===== src/rtl/pipeline_ctrl_pkg.sv =====
// Shared types and default widths for the pipeline controller.
//   ctrl_state_t : controller state encoding (RUN / MEM_WAIT / HALT)
//   DEF_*        : default counter widths
package pipeline_ctrl_pkg;
  typedef enum logic [1:0] {
    RUN      = 2'd0,
    MEM_WAIT = 2'd1,
    HALT     = 2'd2
  } ctrl_state_t;

  localparam int DEF_CNT_WIDTH       = 32;
  localparam int DEF_FLUSH_CNT_WIDTH = 16;
endpackage


===== src/rtl/sat_counter.sv =====
// Up-counter that sticks at all-ones.
//   clk, rst_n : clock, async active-low reset (clears count)
//   en         : advance by one this edge (ignored once saturated)
//   count      : current value
module sat_counter #(
  parameter int WIDTH = 8
) (
  input  logic             clk,
  input  logic             rst_n,
  input  logic             en,
  output logic [WIDTH-1:0] count
);
  always_ff @(posedge clk or negedge rst_n) begin
    if (!rst_n)                count <= '0;
    else if (en && count != '1) count <= count + 1'b1;
  end
endmodule


===== src/rtl/pipeline_ctrl.sv =====
// Pipeline stall/flush/halt controller for a 5-stage core.
//   clk, rst_n            : clock, async active-low reset
//   hz_stall, hz_flush    : load-use stall / redirect from hazard unit
//   dmem_req, dmem_ack    : MEM-stage access present / completing
//   ext_halt, halt_resume : debug halt level / resume pulse
//   *_en, *_clr           : per-stage load enables and bubble inserts
//   ctrl_state            : current state (0 RUN, 1 MEM_WAIT, 2 HALT)
//   stall_cycles          : saturating count of edges with pc_en=0
//   flush_count           : saturating count of applied flushes
module pipeline_ctrl
  import pipeline_ctrl_pkg::*;
#(
  parameter int CNT_WIDTH       = DEF_CNT_WIDTH,
  parameter int FLUSH_CNT_WIDTH = DEF_FLUSH_CNT_WIDTH
) (
  input  logic                       clk,
  input  logic                       rst_n,
  input  logic                       hz_stall,
  input  logic                       hz_flush,
  input  logic                       dmem_req,
  input  logic                       dmem_ack,
  input  logic                       ext_halt,
  input  logic                       halt_resume,
  output logic                       pc_en,
  output logic                       if_id_en,
  output logic                       id_ex_en,
  output logic                       ex_mem_en,
  output logic                       mem_wb_en,
  output logic                       if_id_clr,
  output logic                       id_ex_clr,
  output logic                       mem_wb_clr,
  output logic [1:0]                 ctrl_state,
  output logic [CNT_WIDTH-1:0]       stall_cycles,
  output logic [FLUSH_CNT_WIDTH-1:0] flush_count
);
  ctrl_state_t state, state_nxt;
  logic        mem_wait;
  logic        flush_hit;

  always_ff @(posedge clk or negedge rst_n) begin
    if (!rst_n) state <= RUN;
    else        state <= state_nxt;
  end

  always_comb begin
    state_nxt  = state;
    mem_wait   = 1'b0;
    flush_hit  = 1'b0;
    pc_en      = 1'b0;
    if_id_en   = 1'b0;
    id_ex_en   = 1'b0;
    ex_mem_en  = 1'b0;
    mem_wb_en  = 1'b0;
    if_id_clr  = 1'b0;
    id_ex_clr  = 1'b0;
    mem_wb_clr = 1'b0;
    // Outputs stay all-zero while reset is asserted.
    if (rst_n) begin
      case (state)
        HALT: begin
          mem_wb_en  = 1'b1;
          mem_wb_clr = 1'b1;
          if (halt_resume) state_nxt = RUN;
        end
        default: begin // RUN, MEM_WAIT, and unused encoding 3 (acts as RUN)
          // Once in MEM_WAIT the request is implied; only the ack matters.
          mem_wait = (state == MEM_WAIT) ? !dmem_ack : (dmem_req && !dmem_ack);
          if (mem_wait) begin
            // Freeze front of pipe, drain MEM->WB with a bubble.
            mem_wb_en  = 1'b1;
            mem_wb_clr = 1'b1;
            state_nxt  = MEM_WAIT;
          end else begin
            pc_en     = 1'b1;
            if_id_en  = 1'b1;
            id_ex_en  = 1'b1;
            ex_mem_en = 1'b1;
            mem_wb_en = 1'b1;
            if (hz_flush) begin
              // Flush wins; a coincident load-use stall is moot after redirect.
              if_id_clr = 1'b1;
              id_ex_clr = 1'b1;
              flush_hit = 1'b1;
            end else if (hz_stall) begin
              pc_en     = 1'b0;
              if_id_en  = 1'b0;
              id_ex_clr = 1'b1;
            end
            state_nxt = ext_halt ? HALT : RUN;
          end
        end
      endcase
    end
  end

  assign ctrl_state = state;

  sat_counter #(.WIDTH(CNT_WIDTH)) u_stall_cnt (
    .clk   (clk),
    .rst_n (rst_n),
    .en    (!pc_en),
    .count (stall_cycles)
  );

  sat_counter #(.WIDTH(FLUSH_CNT_WIDTH)) u_flush_cnt (
    .clk   (clk),
    .rst_n (rst_n),
    .en    (flush_hit),
    .count (flush_count)
  );
endmodule


===== config.mk =====
export PLATFORM = asap7
export DESIGN_NAME = pipeline_ctrl
export DESIGN_NICKNAME = d
export VERILOG_FILES = /design/src/rtl/pipeline_ctrl_pkg.sv /design/src/rtl/sat_counter.sv /design/src/rtl/pipeline_ctrl.sv
export SDC_FILE = /design/constraint.sdc
export NUM_CORES = 1
export LEC_CHECK = 0
export ABC_CLOCK_PERIOD_IN_PS = 370
export BUFFER_PORTS_ARGS = -buffer_cell BUFx2_ASAP7_75t_R
export CORE_ASPECT_RATIO = 0.75
export CORE_UTILIZATION = 35
export CORNER = TC
export CTS_CLUSTER_SIZE = 12
export DETAILED_ROUTE_END_ITERATION = 8
export PLACE_DENSITY = 0.66
export SETUP_SLACK_MARGIN = 10.0
export SLEW_MARGIN = 0
export SYNTH_ARGS = -nofsm -noshare
export SYNTH_HDL_FRONTEND = slang
export SYNTH_SLANG_ARGS = --single-unit
export TNS_END_PERCENT = 30

===== constraint.sdc =====
# times in ps, capacitances in fF
create_clock -name clk -period 370 [get_ports clk]
set_clock_uncertainty 10 [all_clocks]
set_input_delay 18.5 -clock clk [delete_from_list [all_inputs] [get_ports clk]]
set_output_delay 18.5 -clock clk [all_outputs]
set_load 0.5 [all_outputs]

### After elaboration in Yosys (flattened, before gate mapping)

Cells that the tools add are included.

| word-level totals | value |
|---|---|
| register bits after elaboration | 50 |
| input port bits | 8 |
| output and inout bits | 58 |
| logic and storage cells | 42 |

| operators by class | value |
|---|---|
| add/sub/neg operators | 2 |
| equal/unequal tests | 5 |
| mux-type cells | 26 |
| reductions and logical operators | 6 |

Operators with widths:

| kind | count |
|---|---|
| adder 32 x 1 -> 32 bit (second input constant) | 1 |
| inequality test 32 bit (second input constant) | 1 |
| 2-to-1 mux 1 bit | 22 |
| adder 16 x 1 -> 16 bit (second input constant) | 1 |
| inequality test 16 bit (second input constant) | 1 |
| 2-to-1 mux 2 bit | 4 |
| logical AND 1 bit | 3 |
| == test 2 x 1 -> 1 bit (second input constant) | 1 |
| == test 2 bit (second input constant) | 1 |
| logical NOT 1 bit | 2 |
| inequality test 2 bit (second input constant) | 1 |
| AND reduction 2 bit | 1 |

### Depth between registers and ports, before layout

Gate-level depths: netlist of run 1.

| depth | value |
|---|---|
| depth in word-level cells | 8 |
| mapped depth | 6 |
| depth with buffers taken out | 6 |

### Modules after synthesis

A second synthesis of run 1 with hierarchy kept.

| unflattened totals | value |
|---|---|
| cells, all modules | 288 |
| area total of the unflattened synthesis | 41.320 um^2 |

Modules (own cells, without submodules):

| module | times used | cells each | area an instance (um^2) | sequential area each (um^2) |
|---|---|---|---|---|
| sat_counter (u_stall_cnt) | 1 | 177 | 25.661 | 12.131 |
| sat_counter (u_flush_cnt) | 1 | 79 | 12.101 | 6.065 |
| pipeline_ctrl | 1 | 32 | 3.558 | 0.758 |

### Worst setup path before layout of run 1

OpenSTA, ideal clock, no wires.

| path | value |
|---|---|
| path type | register to register |
| from | register u_stall_cnt.count[0] |
| to | register u_stall_cnt.count[15] |
| library setup time | 27.5 ps |
| arrival time | 304.5 ps |
| data required time | 332.5 ps |
| slack | 28.0 ps |
| cell stages (with the launch flop) | 7 |
| path buffers | 0 |
| clock period less this slack | 342.0 ps |
| path through | DFFASRHQNx1 OR4x1 OR3x1 OR4x1 OR3x2 OR3x1 AOI22x1 |

| on the way | value |
|---|---|
| cells in the longest elaborated chain, start to end | 2 |
| elaborated cells on any way between the ends | 3 |
| classes of those cells | add/sub: 1; eq/ne: 1; reduce/logical: 1 |

Ends and longest elaborated chain:

| what | RTL line | source |
|---|---|---|
| start, declared | sat_counter.sv:11 | `output logic [WIDTH-1:0] count` |
| start signal, assigned | sat_counter.sv:15 | `else if (en && count != '1) count <= count + 1'b1;` |
| parallel branches: the longest is 2 deep, another holds adder 32 x 1 -> 32 bit | - |  |

Parallel ways; which one is timed is not known.
A chain may end at the register's enable or synchronous reset.

### Worst setup path after layout of run 1

| path | value |
|---|---|
| from | register u_stall_cnt.count[1] |
| to | register u_stall_cnt.count[15] |

The elaborated chain is that of the path after synthesis.

==> results.toml, run 1 <==
[cells_and_area]
area_growth_pct = 27.8
final_common_cell = "BUFx2"
fin_util_pct = 46.1
drive_gt1_share_pct = 36.3
fin_nets = 405
layout_common_cells = "BUFx2, INVx1, DFFASRHQNx1, TIEHIx1, XNOR2x2"
antenna_cells = 0
fin_cells = 463
fin_area_sq_um = 49.7

[sta]
hold_violations = 0
finalSetupTns_ps = 0
fmax_ghz = 2.86
period_share_pct = 94.5
relSlewSlack_pct = 45.6
slew_violations = 0
rsz0062_at_grt = "false"
finalSetupViolCount = 0
timing.final.crit_period_ps = 350
worstMarginPinSlew_ps = 174
whs_ps = 4.12

[logic_synthesis]
ys_warn_count = 1
syn_area_sq_um = 38.9
synth_seq_area_share_pct = 48.7
synthFlopType = "DFFASRHQNx1"
synth_xor_area_share_pct = 12.4
postSynthCellCount = 261
yosys.cell_types.count = 29
synthAdderAreaFrac_pct = 0
syn_area_per_cell_sq_um = 0.149
async_flop_share_pct = 100
synth_compound_area_share_pct = 8.58
synth_comb_area_leader = "simple AND/OR/NAND/NOR gates"
synth-simple-area-share_pct = 23.3
ys_seq_elements = 50

[setup_path]
reg2reg_to = "u_stall_cnt.count[15]$_DFFE_PN0P_"
r2r_start = "u_stall_cnt.count[1]$_DFFE_PN0P_"
path_class = "flop to flop"
crit_arrival_ps = 379
regToRegSetupSlack_ps = 20
reg2reg_depth = 6
cp.required_ps = 399
start_kind = "flop"
path_max_fanout = 6
crit_path_end_kind = "flop"

[clock_tree]
cts_buffers = 5
cts_buffer_depth = 2
cts_tree = "done"
cts.sink_count = 50
clk_pin_slew_worst_paths_ps = 27
cts-root-buf = "BUFx4"
cts_setup_buffers = 0
h-tree-depth = 2
clk_latency_ps = 58

[route]
dr_total_vias = 2754
drc_errors = 0
drtAntennaViolNets = 0
vias_per_cell = 5.95
finalWirelength_um = 754
wl_per_cell_um = 1.63
dr.pass1.iters = 4
drt_iter0_markers = 56

[grt]
grt-ovfl-total = 0
grt_pass1_vias = 2657
grt_max_degree = 55
grt_first_pass_wirelength_mm = 1.22
grt_usage_pct = 6.07

[run]
cap_violations = 0

[run_status]
outcome = "finished, final reports clean"

[die]
num_rows = 33
die-area_sq_um = 158
core-area_sq_um = 108
num_io_pins = 66
die_h_um = 11.1
die_width_um = 14.2
floorplan.initialDensity_pct = 36.1

[placement]
io_buffers = 65
dpl-instance-area_sq_um = 48.4
hpwl_um = 598
gp_congestion = 0.559
placedCellCount = 448

[pwr]
p_leak_nw = 34.8
vdd_drop_max_mv = 2.70
power_density_nw_per_um2 = 10400

[min_path]
hp-class = "input port to asynchronous set/reset pin"
==> kinds of logic (layout without fill, tap and decap cells) <==
kind of cell,count (synthesis),count (layout)
compound gates,29,29
flops,50,50
other cells,1,50
buf+inv,58,145
simple gates,93,93
xor+xnor,30,30
==> per-layer routing <==
layer	vias to the layer above	part of all wire [%]	wire [um]	track usage, %
M1	1062	-	-	-
M2	1482	41	312	14.6
M3	153	46	345	11.2
M4	57	7.8	59	1.74
M5	0	4.6	35	2.33
M6	0	0	0	0
M7	-	0	0	0
==> report_power, final <==
part,internal [mW],leakage (nW),switching [mW]
registers,0.193,9.03,0.0371
logic,0.118,24.9,0.0866
clock network,0.0349,0.912,0.0500
total,0.346,34.8,0.174
==> critical path, cell delays in order (launching register included) <==
cell and delay (ps):
DFFASRHQNx1 72, OR4x1 51, OR3x1 44, OR4x1 50, OR3x2 49, OR3x1 37
AOI22x1 17
==> through the flow <==
stage,power (mW),worst slack (ps)
2_1_floorplan,0.362,28.0
3_3_place_gp,0.437,26.3
3_5_place_dp,0.439,23.1
4_1_cts,0.525,22.5
5_1_grt,0.542,13.1
6_report,0.519,20.3
==> how the worst max path moves through the flow <==
stage | startpoint | end | slack (ps) | depth (start not counted)
5_1_grt | u_stall_cnt.count[1]$_DFFE_PN0P_ | u_stall_cnt.count[15]$_DFFE_PN0P_ | 13 | 6
3_5_place_dp | u_stall_cnt.count[1]$_DFFE_PN0P_ | u_stall_cnt.count[15]$_DFFE_PN0P_ | 23 | 6
4_1_cts | u_stall_cnt.count[1]$_DFFE_PN0P_ | u_stall_cnt.count[15]$_DFFE_PN0P_ | 22 | 6
3_3_place_gp | u_stall_cnt.count[1]$_DFFE_PN0P_ | u_stall_cnt.count[15]$_DFFE_PN0P_ | 26 | 6
6_report | u_stall_cnt.count[1]$_DFFE_PN0P_ | u_stall_cnt.count[15]$_DFFE_PN0P_ | 20 | 6
2_1_floorplan | u_stall_cnt.count[0]$_DFFE_PN0P_ | u_stall_cnt.count[15]$_DFFE_PN0P_ | 28 | 6
==> state kept, by name, summed over array words and instances (netlist names) <==
register           count
u_flush_cnt.count     16
u_stall_cnt.count     32
ctrl_state             2
==> area by class of cell <==
cell class / instances / area (sq um)
Clock inverter: 1 / 0.0729
Timing Repair Buffer: 83 / 6.20
Sequential cell: 50 / 19.0
Tie cell: 50 / 2.19
Tap cell: 66 / 1.92
Fill cell: 608 / 58.1
Multi-Input combinational cell: 152 / 17.3
Inverter: 55 / 2.43
Clock buffer: 6 / 0.685
==> timing repair <==
action,CTS,global route
gates resized for setup,0,0
hold endpoints to repair,52,0
hold buffers,8,0
==> cell usage after synthesis (2+ instances only) <==
master       number  area [sq um]
INVx1            54          2.36
DFFASRHQNx1      50          19.0
XNOR2x2          28          4.49
OR3x1            23          2.01
NOR2x1           15          1.31
OR4x1            14          1.43
AND2x2            9         0.787
OR2x2             8         0.700
AO21x1            6         0.525
AND3x1            5         0.437
AND4x1            5         0.510
AOI21x1           5         0.583
NOR3x1            5         0.802
OAI21x1           5         0.583
NAND2x1           4         0.350
OA21x2            4         0.408
AO22x1            3         0.394
BUFx2             3         0.219
OR5x1             3         0.350
AOI22x1           2         0.292
XNOR2x1           2         0.350
Note: power is estimated with default switching activity, not from simulation.
==> inputs of run 2 (changes only) <==
--- a/config.mk
+++ b/config.mk
@@ -10,9 +10,9 @@
 export CORE_ASPECT_RATIO = 0.75
 export CORE_UTILIZATION = 35
 export CORNER = TC
-export CTS_CLUSTER_SIZE = 12
+export CTS_BUF_LIST = BUFx8_ASAP7_75t_R
 export DETAILED_ROUTE_END_ITERATION = 8
-export PLACE_DENSITY = 0.66
+export PLACE_DENSITY_LB_ADDON = 0.3
 export SETUP_SLACK_MARGIN = 10.0
 export SLEW_MARGIN = 0
 export SYNTH_ARGS = -nofsm -noshare
==> results.toml, run 2 (synthesis results as in run 1) <==
[run_status]
outcome = "finished, final reports clean"

[setup_path]
cp.required_ps = 390
reg2reg_depth = 6
crit_buf_inv = 0
crit_path_end_kind = "flop"
slowest_stage = "DFFASRHQNx1"
path_max_fanout = 6
path_class = "flop to flop"
crit_path_cell_trace = "OR4x1, OR3x1, OR4x1, OR3x2, OR3x1, AOI22x1"
path_depth = 6
crit_family = "simple AND/OR/NAND/NOR gates"
slowest_delay_ps = 69
crit_arrival_ps = 367
start_kind = "flop"
regToRegSetupSlack_ps = 23

[grt]
grt_max_degree = 46
grt-ovfl-total = 0
grt_pass1_vias = 2700
grt_usage_pct = 6.27
grt_first_pass_wirelength_mm = 1.26

[die]
floorplan.initialDensity_pct = 36.1
num_rows = 33
num_io_pins = 66
die_width_um = 14.2
core-area_sq_um = 108
die_h_um = 11.1
die-area_sq_um = 158

[sta]
fmax_ghz = 2.88
relSlewSlack_pct = 45.1
period_share_pct = 93.8
worstMarginPinSlew_ps = 176
timing.final.crit_period_ps = 347
rsz0062_at_grt = "false"
slew_violations = 0
finalSetupViolCount = 0
finalSetupTns_ps = 0
hold_violations = 0
fin_ws_ps = 22.8

[cells_and_area]
fin_cells = 462
drive_gt1_share_pct = 35.6
largest_register_ffs = 32
top_register = "u_stall_cnt.count"
fin_area_sq_um = 49.8
nFillCells = 566
layout_common_cells = "BUFx2, INVx1, DFFASRHQNx1, TIEHIx1, XNOR2x2"
antenna_cells = 0
final_common_cell = "BUFx2"
area_growth_pct = 28.1
fin_nets = 403

[clock_tree]
h-tree-depth = 2
cts_tree = "done"
cts.sink_count = 50
cts.repair.resized = 0
cts-root-buf = "BUFx8"
cts_buffers = 5
cts_buffer_depth = 2
clk_latency_ps = 50
clk_pin_slew_worst_paths_ps = 18

[route]
dr_total_vias = 2809
drc_errors = 0
top_layer = "M5"
m2_length_um = 311
drtAntennaViolNets = 0
drt_iter0_markers = 91
dr_wl_m4_um = 70
dr.pass1.iters = 2
wl_m3_um = 361
finalWirelength_um = 785
wl_per_cell_um = 1.70
vias_per_cell = 6.08

[pwr]
p_leak_nw = 35.1
total_power_mw = 0.535
power_density_nw_per_um2 = 10700
vdd_drop_max_mv = 2.76

[placement]
dpl-instance-area_sq_um = 48.3
dp_slack_ps = 22.4
io_buffers = 65
gp_congestion = 0.546
hpwl_um = 623
placedCellCount = 447

[min_path]
min_path_cells = 3
hp-class = "input port to flop"

[run]
cap_violations = 0
==> run 2: stage by stage <==
stage,utilization [%],hold WS [ps]
3_5_place_dp,44.8,13.8
4_1_cts,46.2,2.23
3_3_place_gp,44.8,13.7
6_report,46.2,3.22
2_1_floorplan,-,-12.7
5_1_grt,46.2,1.89
==> run 2: path summary, 6_finish.rpt <==
path / from / to
worst min-delay path: dmem_req / ctrl_state[0]$_DFFE_PN0P_
worst min register to register: u_flush_cnt.count[12]$_DFFE_PN0P_ / u_flush_cnt.count[12]$_DFFE_PN0P_
worst max register to register: u_stall_cnt.count[1]$_DFFE_PN0P_ / u_stall_cnt.count[15]$_DFFE_PN0P_
max in group asynchronous: rst_n / u_stall_cnt.count[14]$_DFFE_PN0P_
min in group asynchronous: rst_n / u_flush_cnt.count[13]$_DFFE_PN0P_
worst max-delay path: u_stall_cnt.count[1]$_DFFE_PN0P_ / u_stall_cnt.count[15]$_DFFE_PN0P_
==> run 2: layout make-up <==
cell class                 instances  area, sq um  area share (%)
multi-input combinational        152         17.3            34.6
clock buffer                       5        0.875            1.76
tie                               50         2.19            4.39
timing repair buffer              81         6.04            12.1
sequential                        50         19.0            38.0
clock inverter                     3        0.160           0.322
tap                               66         1.92            3.86
inverter                          55         2.43            4.89
==> run 2: per-layer routing <==
layer	vias up	GRT usage [%]
M3	160	11.8
M7	-	0
M6	0	0
M5	0	2.28
M4	54	2.18
M2	1536	14.5
M1	1059	-
==> run 2: timing repair <==
| action | in CTS | in global routing |
|---|---|---|
| hold buffers | 7 | 0 |
| hold endpoints to repair | 8 | 0 |
| setup buffers | 0 | 0 |
==> run 2: power by group <==
group	total [mW]	switching (mW)	internal, mW
Combinational	0.203	0.0860	0.117
Clock	0.101	0.0529	0.0484
Sequential	0.231	0.0375	0.194
Total	0.535	0.176	0.359
==> run 2: worst min-delay path, delay by kind of cell <==
| kind | cells | cell delay [ps] |
|---|---|---|
| buffers and inverters | 1 | 17 |
| AOI/OAI and AO/OA | 2 | 41 |
==> inputs of run 3 (changes only) <==
--- a/config.mk
+++ b/config.mk
@@ -5,7 +5,7 @@
 export SDC_FILE = /design/constraint.sdc
 export NUM_CORES = 1
 export LEC_CHECK = 0
-export ABC_CLOCK_PERIOD_IN_PS = 370
+export ABC_CLOCK_PERIOD_IN_PS = 390
 export BUFFER_PORTS_ARGS = -buffer_cell BUFx2_ASAP7_75t_R
 export CORE_ASPECT_RATIO = 0.75
 export CORE_UTILIZATION = 35
==> constraint.sdc (replaced) <==
# times in ps, capacitances in fF
create_clock -name clk -period 390 [get_ports clk]
set_clock_uncertainty 10 [all_clocks]
set_input_delay 39 -clock clk [delete_from_list [all_inputs] [get_ports clk]]
set_output_delay 39 -clock clk [all_outputs]
set_load 0.5 [all_outputs]
==> results.toml, run 3 (synthesis results as in run 1) <==
[run_status]
outcome = "finished, final reports clean"

[die]
die_width_um = 14.2
num_io_pins = 66
floorplan.initialDensity_pct = 36.1
core-area_sq_um = 108
die-area_sq_um = 158
num_rows = 33
die_h_um = 11.1

[cells_and_area]
top_register = "u_stall_cnt.count"
drive_gt1_share_pct = 33.9
final_common_cell = "BUFx2"
layout_common_cells = "BUFx2, INVx1, DFFASRHQNx1, TIEHIx1, XNOR2x2"
antenna_cells = 0
nFillCells = 580
fin_nets = 391
area_growth_pct = 25.7
largest_register_ffs = 32

[clock_tree]
clk_pin_slew_worst_paths_ps = 18
h-tree-depth = 2
cts_buffers = 5
cts.repair.resized = 0
clk_latency_ps = 49
cts.sink_count = 50
cts-root-buf = "BUFx8"
cts_buffer_depth = 2
cts_tree = "done"

[grt]
grt_max_degree = 55
grt_usage_pct = 6.15
grt_pass1_vias = 2635
grt_first_pass_wirelength_mm = 1.24
grt-ovfl-total = 0

[min_path]
hp-class = "input port to flop"
min_path_cells = 3
whs_endpoint = "ctrl_state[1]$_DFFE_PN0P_"
hold_start = "halt_resume"

[route]
drt_iter0_markers = 53
wl_per_cell_um = 1.71
dr_wl_m4_um = 56
m2_length_um = 323
vias_per_cell = 6.08
dr.pass1.iters = 3
finalWirelength_um = 769
drtAntennaViolNets = 0
wl_m3_um = 347
drc_errors = 0
dr_total_vias = 2738

[placement]
dp_slack_ps = 34.2
io_buffers = 65
hpwl_um = 608
gp_congestion = 0.560

[setup_path]
crit_family = "simple AND/OR/NAND/NOR gates"
crit_arrival_ps = 375
crit_start = "u_stall_cnt.count[0]$_DFFE_PN0P_"
r2r_start = "u_stall_cnt.count[0]$_DFFE_PN0P_"
slowest_stage = "DFFASRHQNx1"
regToRegSetupSlack_ps = 36
crit_path_cell_trace = "OR4x1, OR3x1, OR4x1, OR3x2, OR3x1, AOI22x1"
path_max_fanout = 6
crit_path_end_kind = "flop"
path_class = "flop to flop"
cp.required_ps = 411
crit_buf_inv = 0
slowest_delay_ps = 76
reg2reg_depth = 6
start_kind = "flop"
reg2reg_to = "u_stall_cnt.count[15]$_DFFE_PN0P_"

[sta]
timing.final.crit_period_ps = 354
finalSetupTns_ps = 0
finalSetupViolCount = 0
hold_violations = 0
fin_ws_ps = 36.5
rsz0062_at_grt = "false"
slew_violations = 0
worstMarginPinSlew_ps = 163
relSlewSlack_pct = 49.0
fmax_ghz = 2.83
period_share_pct = 90.7

[pwr]
p_leak_nw = 34.0
power_density_nw_per_um2 = 10300
vdd_drop_max_mv = 2.64

[run]
cap_violations = 0
run 3: how the worst max path moves through the flow:
stage,cells after the start,slack (ps),to
after global placement,6,40,u_stall_cnt.count[15]$_DFFE_PN0P_
after detailed placement,6,34,u_stall_cnt.count[15]$_DFFE_PN0P_
after CTS,6,37,u_stall_cnt.count[18]$_DFFE_PN0P_
final,6,36,u_stall_cnt.count[15]$_DFFE_PN0P_
after floorplan,6,48,u_stall_cnt.count[15]$_DFFE_PN0P_
after global routing,6,22,u_stall_cnt.count[18]$_DFFE_PN0P_
run 3: worst register-to-register path, stage by stage, from the launching register on:
cell and delay [ps]:
DFFASRHQNx1 76, OR4x1 51, OR3x1 45, OR4x1 51
OR3x2 49, OR3x1 38, AOI22x1 16
run 3: what timing repair did:
item | in CTS | in global routing
setup buffers | 0 | 0
hold buffers | 1 | 0
hold endpoints to repair | 1 | 0
run 3: cell type report:
class                      count  area (sq um)  area share [%]
clock buffer                   5         0.875            1.79
clock inverter                 3         0.204           0.417
inverter                      55          2.43            4.98
multi-input combinational    152          17.3            35.3
sequential                    50          19.0            38.7
tap                           66          1.92            3.93
tie                           50          2.19            4.47
timing repair buffer          69          5.07            10.4
run 3: metal layers:
metal | share of wire, % | global-route usage, % | vias to the layer above
M2 | 42 | 14.6 | 1527
M1 | - | - | 1035
M4 | 7.3 | 2.05 | 53
M7 | 0 | 0 | -
M3 | 45 | 11.3 | 123
M5 | 5.5 | 2.39 | 0
M6 | 0 | 0 | 0
run 3: per-stage QoR:
step	cell area [sq um]	util (%)	hold slack [ps]	instances	total power [mW]
2_1_floorplan	41.1	-	7.84	310	0.344
3_3_place_gp	47.8	44.3	51.8	441	0.407
4_1_cts	48.9	45.4	6.30	450	0.508
5_1_grt	48.9	45.4	5.93	450	0.524
3_5_place_dp	47.8	44.3	53.2	441	0.409
6_report	48.9	45.4	7.40	450	0.501
run 3: report_power, final:
group | internal (mW) | leakage [nW] | switching (mW) | total, mW
clock network | 0.0467 | 1.40 | 0.0507 | 0.0973
registers | 0.184 | 9.03 | 0.0399 | 0.224
logic | 0.104 | 23.6 | 0.0764 | 0.180
